## config.mk

```make
export PLATFORM = asap7
export DESIGN_NAME = hello_seq_ctrl
export DESIGN_NICKNAME = d
export VERILOG_FILES = /design/src/rtl/hello_pkg.sv /design/src/rtl/hello_seg_dec.sv /design/src/rtl/hello_seq_ctrl.sv
export SDC_FILE = /design/constraint.sdc
export NUM_CORES = 1
export LEC_CHECK = 0
export BUFFER_PORTS_ARGS = -buffer_cell BUFx2_ASAP7_75t_R
export CAP_MARGIN = 0
export CORE_MARGIN = 2
export CORE_UTILIZATION = 53
export CORNER = BC
export DETAILED_ROUTE_END_ITERATION = 10
export GPL_TIMING_DRIVEN = 1
export HOLD_SLACK_MARGIN = 12.0
export PLACE_DENSITY_LB_ADDON = 0.12
export SETUP_SLACK_MARGIN = 2.0
export SKIP_LAST_GASP = 1
export SLEW_MARGIN = 20
export SYNTH_ARGS = -nofsm -noshare
export SYNTH_HDL_FRONTEND = slang
export SYNTH_SLANG_ARGS = --single-unit
```

## constraint.sdc

```tcl
# times in ps, capacitances in fF
create_clock -name CLOCK_50 -period 395 [get_ports CLOCK_50]
set_input_delay 79 -clock CLOCK_50 [delete_from_list [all_inputs] [get_ports CLOCK_50]]
set_output_delay 79 -clock CLOCK_50 [all_outputs]
set_load 2 [all_outputs]
```

## src/rtl/hello_pkg.sv

```systemverilog
// Shared definitions for the HELLO sequencer: state encoding, segment codes
// and the select-advance helper used by the controller.
package hello_pkg;

  typedef enum logic [1:0] {
    ST_IDLE = 2'd0,
    ST_RUN  = 2'd1,
    ST_HOLD = 2'd2,
    ST_DONE = 2'd3
  } state_t;

  // Active-low 7-segment codes for the letters of "HELLO"
  localparam logic [7:0] SEG_H   = 8'h89;
  localparam logic [7:0] SEG_E   = 8'h86;
  localparam logic [7:0] SEG_L   = 8'hC7;
  localparam logic [7:0] SEG_O   = 8'hC0;
  localparam logic [7:0] SEG_OFF = 8'hFF;

  localparam logic [2:0] SEL_LAST = 3'd4;

  function automatic logic [2:0] sel_adv(input logic [2:0] sel);
    return (sel >= SEL_LAST) ? 3'd0 : sel + 3'd1;
  endfunction

endpackage

```

## src/rtl/hello_seg_dec.sv

```systemverilog
// Purely combinational decode of the 3-bit letter select to an active-low
// 7-segment pattern; unused codes blank the display.
module hello_seg_dec
  import hello_pkg::*;
(
  input  logic [2:0] sel,
  output logic [7:0] seg
);

  always_comb begin
    seg = SEG_OFF;
    case (sel)
      3'd0:    seg = SEG_H;
      3'd1:    seg = SEG_E;
      3'd2:    seg = SEG_L;
      3'd3:    seg = SEG_L;
      3'd4:    seg = SEG_O;
      default: seg = SEG_OFF;
    endcase
  end

endmodule

```

## src/rtl/hello_seq_ctrl.sv

```systemverilog
// Steps a 5:1 letter select through H-E-L-L-O at a prescaled rate, with
// pause/single-step and loop or one-shot operation.
module hello_seq_ctrl
  import hello_pkg::*;
#(
  parameter int unsigned TICK_DIV = 50_000_000
) (
  input  logic       CLOCK_50,
  input  logic       RESET_N,
  input  logic       RUN,
  input  logic       MODE,
  input  logic       STEP,
  output logic [2:0] SEL,
  output logic [7:0] HEX0,
  output logic       BUSY,
  output logic       DONE
);

  localparam int CW = $clog2(TICK_DIV);
  localparam logic [CW-1:0] CNT_LAST = CW'(TICK_DIV - 1);

  state_t        state, state_n;
  logic [CW-1:0] cnt, cnt_n;
  logic [2:0]    sel_n;
  logic          mode_q, mode_n;
  logic          step_q;
  logic          step_rise;
  logic          last_step;
  logic [7:0]    seg_raw;

  always_ff @(posedge CLOCK_50 or negedge RESET_N) begin
    if (!RESET_N) begin
      state  <= ST_IDLE;
      cnt    <= '0;
      SEL    <= '0;
      mode_q <= 1'b0;
      step_q <= 1'b0;
      BUSY   <= 1'b0;
      DONE   <= 1'b0;
    end else begin
      state  <= state_n;
      cnt    <= cnt_n;
      SEL    <= sel_n;
      mode_q <= mode_n;
      step_q <= STEP;
      BUSY   <= (state_n == ST_RUN) || (state_n == ST_HOLD);
      DONE   <= (state_n == ST_DONE);
    end
  end

  // A one-shot run ends when a step is due while showing the final letter
  always_comb begin
    state_n   = state;
    cnt_n     = cnt;
    sel_n     = SEL;
    mode_n    = mode_q;
    step_rise = STEP && !step_q;
    last_step = (SEL == SEL_LAST) && mode_q;
    case (state)
      ST_IDLE: begin
        if (RUN) begin
          state_n = ST_RUN;
          cnt_n   = '0;
          sel_n   = '0;
          mode_n  = MODE;
        end
      end
      ST_RUN: begin
        if (cnt == CNT_LAST) begin
          cnt_n = '0;
          if (last_step) begin
            state_n = ST_DONE;
          end else begin
            sel_n = sel_adv(SEL);
            if (!RUN) state_n = ST_HOLD;
          end
        end else if (RUN) begin
          cnt_n = cnt + CW'(1);
        end else begin
          state_n = ST_HOLD;
        end
      end
      ST_HOLD: begin
        if (RUN) begin
          state_n = ST_RUN;
        end else if (step_rise) begin
          if (last_step) state_n = ST_DONE;
          else           sel_n   = sel_adv(SEL);
        end
      end
      ST_DONE: begin
        if (!RUN) state_n = ST_IDLE;
      end
      default: state_n = ST_IDLE;
    endcase
  end

  hello_seg_dec u_seg_dec (
    .sel (SEL),
    .seg (seg_raw)
  );

  assign HEX0 = (state == ST_IDLE) ? SEG_OFF : seg_raw;

endmodule

```

==> out/results.ini, run 1 <==
[worst_setup_path]
r2r_start=cnt[0]
worstSetupEndpoint=cnt[5]
start_kind=register
crit_type=reg -> reg
critPathRequiredTime_ps=420
r2r-end=cnt[5]
crit_start=cnt[0]
worstPathArrival_ps=306
cp_max_fo=14
end_kind=register
rrSetupSlack_ps=114
reg2reg_depth=6

[floorplan]
fp.dieH_um=11.5
design.die.area_um2=133
dieWidth_um=11.5
core-area_um2=54.3
pin_count=18
row_count=27
start_util_pct=55.3

[sta]
period_needed_ps=281
hold_slack_ps=41.6
tightest_slew_ps=108
setup_viol=0
max_slew_margin_pct=66.1
tns_ps=0
fin_crit_sh_pct=71.1
skew_ps=3.84
final_hold_viol_count=0
drv_slew=0
max_freq_mhz=3560
rsz0062_at_grt=no

[detailed_routing]
vias=2098
drt-initial-drc-count=47
drt_wl_total_um=530
viasPerCell=6.72
dr_wl_m4_um=41
firstDrtPassIters=2
ant_nets=0
dr_wl_m3_um=263
route.detailed.wl_per_inst_um=1.70
drc_errors=0
m2_length_um=211

[clock_tree]
cts_htree_levels=2
tritoncts=done
cts_hold_buf=0
clock_path_buffers=2
cts_buffers=5
cts_setup_buffers=0
clkTransAtPathRegs_ps=21
clk_latency_ps=38
cts_root_buffer=BUFx2
cts_resized=0
cts_sinks=35

[pwr]
vdd_drop_max_uv=1740
total_power_uw=290
powerDensity_nw_per_um2=8440
p_leak_nw=16.3

[synth]
synthXorXnorAreaFrac_pct=5.34
yosysMostFrequentCell=DFFASRHQNx1
synth_top_area_cell=DFFASRHQNx1
avgSynthCellArea_um2=0.144
synth_top_flop_cell=DFFASRHQNx1
ys_top_cells_by_area=DFFASRHQNx1 (44%), AO21x1 (5.5%), AND3x1 (4.7%)
ys_top_cells_by_count=DFFASRHQNx1 (35), AO21x1 (19), AND3x1 (16)
synth-simple-area-share_pct=29.0
synth_compound_area_share_pct=16.8
netlist_instances=209
synth_cell_types=30
ys_warn_count=1
synth-adder-area-share_pct=0
netlist_area_um2=30.0
ys_async_sr_fraction_pct=100
ys_ff_latch=35
yosysSeqAreaShare_pct=44.2
synth_top_area_share_pct=44.2
synth_comb_area_leader=simple AND/OR/NAND/NOR gates

[grt]
grt_usage_pct=4.82
grt_overflow_total=0
grt_pass1_wl_um=867
grt_max_degree=36
grt_pass1_vias=1860

[run]
maxCapViolCount=0

[final_layout]
syn_to_final_growth_pct=14.4
antenna_cells=0
layout-drive-gt1-share_pct=27.5
nets=263

[outcome]
outcome=complete, no violations

[placement]
dp_hpwl_um=401
gp_congestion=0.569
port_buffers=16

[worst_hold_path]
min_path_type=in -> reg

## cells by family after synthesis
| family | Yosys count |
|---|---|
| XOR/XNOR | 10 |
| other | 1 |
| AND/OR/NAND/NOR | 92 |
| buffers and inverters | 23 |
| flip-flops | 35 |
| AO/OA/AOI/OAI | 48 |
## layout by cell type, fill, tap and decap left out, drive strengths merged, types with 6 or more instances in the layout
cell type,count
AO21,20
BUF,23
NAND2,13
OR2,10
OA21,8
AND2,13
OR4,8
OR3,15
XOR2,6
INV,14
TIEHI,36
AND3,18
OAI21,11
DFFASRHQN,35
## per-stage QoR
| stage | std cells | cell area [um^2] | worst slack, ps | utilization, % |
|---|---|---|---|---|
| floorplan | 244 | 31.6 | 144 | - |
| global placement | 305 | 33.6 | 119 | 61.8 |
| detailed placement | 305 | 33.6 | 117 | 61.8 |
| CTS | 312 | 34.3 | 113 | 63.2 |
| global route | 312 | 34.3 | 106 | 63.2 |
| finish | 312 | 34.3 | 114 | 63.2 |
## state kept, by name, summed over array words and instances, names as in the netlist
register and cells:
mode_q 1, state 2, step_q 1, cnt 26, SEL 3, DONE 1, BUSY 1
## power by group
part           internal, mW  switching, mW  total, mW
Clock                0.0454         0.0427     0.0882
Sequential           0.0955         0.0128      0.108
Combinational        0.0442         0.0490     0.0931
Total                 0.185          0.105      0.290
## worst min-delay path by stage
stage | startpoint | end | slack [ps] | cells after the start
4_1_cts | STEP | step_q | 40 | 1
2_1_floorplan | cnt[4] | cnt[4] | 47 | 2
3_5_place_dp | cnt[4] | cnt[4] | 50 | 2
3_3_place_gp | cnt[4] | cnt[4] | 49 | 2
5_1_grt | STEP | step_q | 38 | 1
6_report | STEP | step_q | 42 | 1
## worst max-delay path, stage by stage (launching register included)
cell	delay, ps
DFFASRHQNx1	55
OR5x1	42
OR5x1	34
OR5x1	60
AO21x1	36
XOR2x2	28
AND2x2	14
## final cells by class
class / count / area [um^2]
repair buffers: 16 / 1.17
fillers: 313 / 20.0
tie cells: 36 / 1.57
multi-input cells: 150 / 15.4
flip-flops and latches: 35 / 13.3
inverters: 14 / 0.612
clock buffers: 7 / 0.773
well taps: 54 / 1.57
## metal layers
metal / GRT usage (%) / share of wire [%] / up-vias
M1: - / - / 793
M2: 11.3 / 40 / 1160
M3: 9.57 / 50 / 124
M4: 1.42 / 7.7 / 21
M5: 1.13 / 2.3 / 0
M6: 0 / 0 / 0
M7: 0 / 0 / -
Note: power is estimated with default switching activity, not from simulation.
==> run 2: changes to the inputs <==
clock period = 240 ps   (was 395 ps; I/O delays follow)
==> out/results.ini, run 2 (same netlist as run 1, synthesis figures left out) <==
[outcome]
outcome=complete, no violations

[final_layout]
largest_register_ffs=26
antenna_cells=0
layout-drive-gt1-share_pct=36.6
final_cell_mix=TIEHIx1 (36), DFFASRHQNx1 (35), BUFx3 (28)
top_regs=cnt (26), SEL (3), state (2)
stdcell_count=344
syn_to_final_growth_pct=23.7
nets=294
fillers=315
final_common_cell=TIEHIx1
top_register=cnt
final_area_um2=37.1

[floorplan]
design.die.area_um2=133
row_count=27
dieWidth_um=11.5
fp.dieH_um=11.5
start_util_pct=55.3
pin_count=18
core-area_um2=54.3

[placement]
dp_hpwl_um=434
dpl.cell_count=332
port_buffers=16
gp_congestion=0.570
post_dp_cell_area_um2=36.0

[detailed_routing]
firstDrtPassIters=3
drt_wl_total_um=553
vias=2259
drt-initial-drc-count=45
ant_nets=0
route.detailed.wl_per_inst_um=1.61
m2_length_um=209
viasPerCell=6.57
dr_wl_m3_um=293
dr_wl_m4_um=35
drc_errors=0

[clock_tree]
tritoncts=done
cts_sinks=35
cts_root_buffer=BUFx2
cts_htree_levels=2
clock_path_buffers=2
cts_buffers=5
clkTransAtPathRegs_ps=23
clk_latency_ps=38

[pwr]
powerDensity_nw_per_um2=13000
p_leak_nw=20.9
p_switching_uw=174
intPower_uw=310
comb_power_share_pct=35.7
total_power_uw=484
vdd_drop_max_uv=4000
clkPwrFrac_pct=29.1
p_seq_share_pct=35.2
switching_share_pct=36.0

[sta]
final_hold_viol_count=0
fin_crit_sh_pct=97.1
tns_ps=0
drv_slew=0
max_freq_mhz=4290
skew_ps=3.50
setup_viol=0
tightest_slew_ps=116
hold_slack_ps=21.6
period_needed_ps=233
rsz0062_at_grt=yes
max_slew_margin_pct=63.9

[grt]
grt_overflow_total=0
grt_max_degree=36
grt_pass1_wl_um=922
grt_pass1_vias=2021
grt_usage_pct=5.23

[worst_setup_path]
crit_type=reg -> reg
end_kind=register
cp_max_fo=6
worstPathArrival_ps=258
critPathRequiredTime_ps=265
start_kind=register

[run]
maxCapViolCount=0

[worst_hold_path]
min_path_type=in -> reg

## run 2: layer usage
layer | track usage [%] | vias up | share of wire [%]
M1 | - | 856 | -
M2 | 11.3 | 1280 | 38
M3 | 11.1 | 103 | 53
M4 | 1.42 | 20 | 6.3
M5 | 1.46 | 0 | 2.4
M6 | 0 | 0 | 0
M7 | 0 | - | 0
## run 2: power by group through the flow
stage               sequential, mW  clock (mW)  combinational, mW
global route                 0.172       0.150              0.182
global placement             0.175           0              0.171
CTS                          0.171       0.142              0.174
detailed placement           0.175           0              0.173
floorplan                    0.177           0              0.123
finish                       0.171       0.141              0.173
## run 2: repair_timing
| item | CTS | global route |
|---|---|---|
| endpoints found under the setup margin | 1 | 5 |
| hold endpoints to repair | 1 | 0 |
| setup buffers | 0 | 2 |
| hold buffers | 1 | 0 |
| cloned | 0 | 1 |
| pin swaps | 0 | 7 |
| resized for setup | 1 | 2 |
## run 2: worst paths after layout
kind,start,cells after the start,to,slack [ps]
setup / recovery,cnt[3],7,cnt[9],7
hold / removal,MODE,2,mode_q,22
max in group asynchronous,RESET_N,1,mode_q,187
hold reg to reg,cnt[13],2,cnt[13],51
min in group asynchronous,RESET_N,1,cnt[25],27
setup reg to reg,cnt[3],7,cnt[9],7
## run 2: final cells by class
| cell class | count | area, um^2 | share of cell area, % |
|---|---|---|---|
| clock buffer | 8 | 0.787 | 2.12 |
| inverter | 14 | 0.612 | 1.65 |
| multi-input combinational | 150 | 15.4 | 41.5 |
| sequential | 35 | 13.3 | 35.7 |
| tap | 54 | 1.57 | 4.24 |
| tie | 36 | 1.57 | 4.24 |
| timing repair buffer | 47 | 3.91 | 10.5 |
## run 2: worst max-delay path, stage by stage, from the launching register on
cell and delay [ps]:
DFFASRHQNx1 46, OR5x1 37, OR5x1 27, OR5x1 34
BUFx6f 17, AO21x2 21, XOR2x2 24, AND2x2 14
## run 2: metrics by stage
stage | setup WS [ps] | utilization [%]
global route | 0.778 | 68.4
CTS | 2.22 | 67.8
floorplan | -11.2 | -
finish | 6.87 | 68.4
global placement | 6.55 | 66.2
detailed placement | 3.64 | 66.2
==> run 3: changes to the inputs <==
--- a/config.mk
+++ b/config.mk
@@ -8,6 +8,8 @@
 export BUFFER_PORTS_ARGS = -buffer_cell BUFx2_ASAP7_75t_R
 export CAP_MARGIN = 0
+export CELL_PAD_IN_SITES_DETAIL_PLACEMENT = 1
+export CELL_PAD_IN_SITES_GLOBAL_PLACEMENT = 1
 export CORE_MARGIN = 2
-export CORE_UTILIZATION = 53
+export CORE_UTILIZATION = 44
 export CORNER = BC
 export DETAILED_ROUTE_END_ITERATION = 10
--- a/constraint.sdc
+++ b/constraint.sdc
@@ -3,3 +3,3 @@
 set_input_delay 48 -clock CLOCK_50 [delete_from_list [all_inputs] [get_ports CLOCK_50]]
 set_output_delay 48 -clock CLOCK_50 [all_outputs]
-set_load 2 [all_outputs]
+set_load 5 [all_outputs]
==> out/results.ini, run 3 (same netlist as run 1, synthesis figures left out) <==
[outcome]
outcome=complete, no violations

[grt]
grt_max_degree=36
grt_pass1_wl_um=1040
grt_overflow_total=0
grt_pass1_vias=2139
grt_usage_pct=5.27

[worst_setup_path]
crit_type=reg -> reg
end_kind=register
critical_path_buf_inv_count=1
crit_slowest_cell=DFFASRHQNx1
worst_path_most_repeated_cell=OR5x1
crit_start=cnt[0]
critPathRequiredTime_ps=266
path_delay_family=simple AND/OR/NAND/NOR gates
path_cells=OR5x1 > OR5x1 > OR5x1 > BUFx3 > AO21x2 > XOR2x2 > AND2x2
start_kind=register
r2r_start=cnt[0]
max_stage_delay_ps=46
cp_max_fo=5
worstPathArrival_ps=261

[sta]
hold_slack_ps=20.5
max_slew_margin_pct=63.7
final_hold_viol_count=0
setup_viol=0
max_freq_mhz=4260
fin_crit_sh_pct=97.9
rsz0062_at_grt=yes
skew_ps=3.63
period_needed_ps=235
drv_slew=0
tightest_slew_ps=116

[final_layout]
antenna_cells=0
layout-drive-gt1-share_pct=37.5
fillers=518
largest_register_ffs=26
final_common_cell=TIEHIx1
top_regs=cnt (26), SEL (3), state (2)
final_cell_mix=TIEHIx1 (36), DFFASRHQNx1 (35), BUFx3 (32)
top_register=cnt
stdcell_count=353
post-route-util_pct=56.6
nets=297
syn_to_final_growth_pct=25.3

[floorplan]
row_count=30
start_util_pct=45.2
design.die.area_um2=150
core-area_um2=66.5
dieWidth_um=12.3
fp.dieH_um=12.3
pin_count=18

[detailed_routing]
drt-initial-drc-count=60
route.detailed.wl_per_inst_um=1.80
drt_wl_total_um=635
drc_errors=0
vias=2228
ant_nets=0
firstDrtPassIters=3
viasPerCell=6.31

[clock_tree]
cts_htree_levels=2
cts_sinks=35
clkTransAtPathRegs_ps=23
cts_root_buffer=BUFx2
tritoncts=done
clk_latency_ps=38
cts_buffers=5
clock_path_buffers=2

[pwr]
vdd_drop_max_uv=4040
total_power_uw=517
powerDensity_nw_per_um2=13800
p_leak_nw=21.4

[placement]
port_buffers=16
dpl.cell_count=340
dp_hpwl_um=491
gp_congestion=0.552

[run]
maxCapViolCount=0

[worst_hold_path]
min_from=MODE
min_path_type=in -> reg

## run 3: changes by cell type in the layout (fill, tap and decap cells not counted), sizes merged
cell,previous run,this run
BUF,55,58
## run 3: final timing paths
check | end | slack, ps | depth (start not counted)
worst max-delay path | cnt[9] | 5 | 7
worst min-delay path | mode_q | 20 | 2
worst max register to register | cnt[9] | 5 | 7
worst min register to register | cnt[13] | 51 | 2
max in group asynchronous | BUSY | 190 | 1
min in group asynchronous | cnt[17] | 25 | 1
## run 3: cell type report
cell class	instances	area, um^2	share of cell area (%)
Tie cell	36	1.57	4.19
Inverter	14	0.612	1.63
Multi-Input combinational cell	150	15.4	41.0
Clock buffer	8	0.787	2.09
Timing Repair Buffer	50	4.18	11.1
Sequential cell	35	13.3	35.3
Tap cell	60	1.75	4.65
## run 3: what timing repair did
action                                 in CTS  in global routing
setup buffers                               3                  1
setup endpoints to repair                   7                  8
pin swaps                                   0                  8
endpoints found under the hold margin       1                  0
gates resized for setup                     3                  1
hold buffers                                1                  0
## run 3: worst register-to-register path, stage by stage, from the launching register on
cell,delay [ps]
DFFASRHQNx1,46
OR5x1,37
OR5x1,27
OR5x1,35
BUFx3,19
AO21x2,21
XOR2x2,24
AND2x2,14
## run 3: metrics by stage
step,TNS [ps],setup WS [ps],area (um^2)
after detailed placement,-11.7,-4.36,36.3
after CTS,0,1.03,37.5
after global routing,0,0.327,37.6
after floorplan,-36.5,-11.2,31.6
final,0,5.10,37.6
after global placement,-1.73,-1.04,36.3
## run 3: power breakdown
part | internal (mW) | leakage (nW) | total (mW) | switching [mW]
registers | 0.157 | 3.62 | 0.170 | 0.0130
clock network | 0.0706 | 0.565 | 0.144 | 0.0735
logic | 0.0838 | 17.2 | 0.203 | 0.119
total | 0.312 | 21.4 | 0.517 | 0.206
## run 3: layer usage
metal  GRT usage, %  vias to the layer above  wire length [um]
M4             1.46                       23                33
M5             1.42                        0                14
M3             11.2                       82               333
M1                -                      862                 -
M6                0                        0                 0
M2             11.3                     1261               252
M7                0                        -                 0
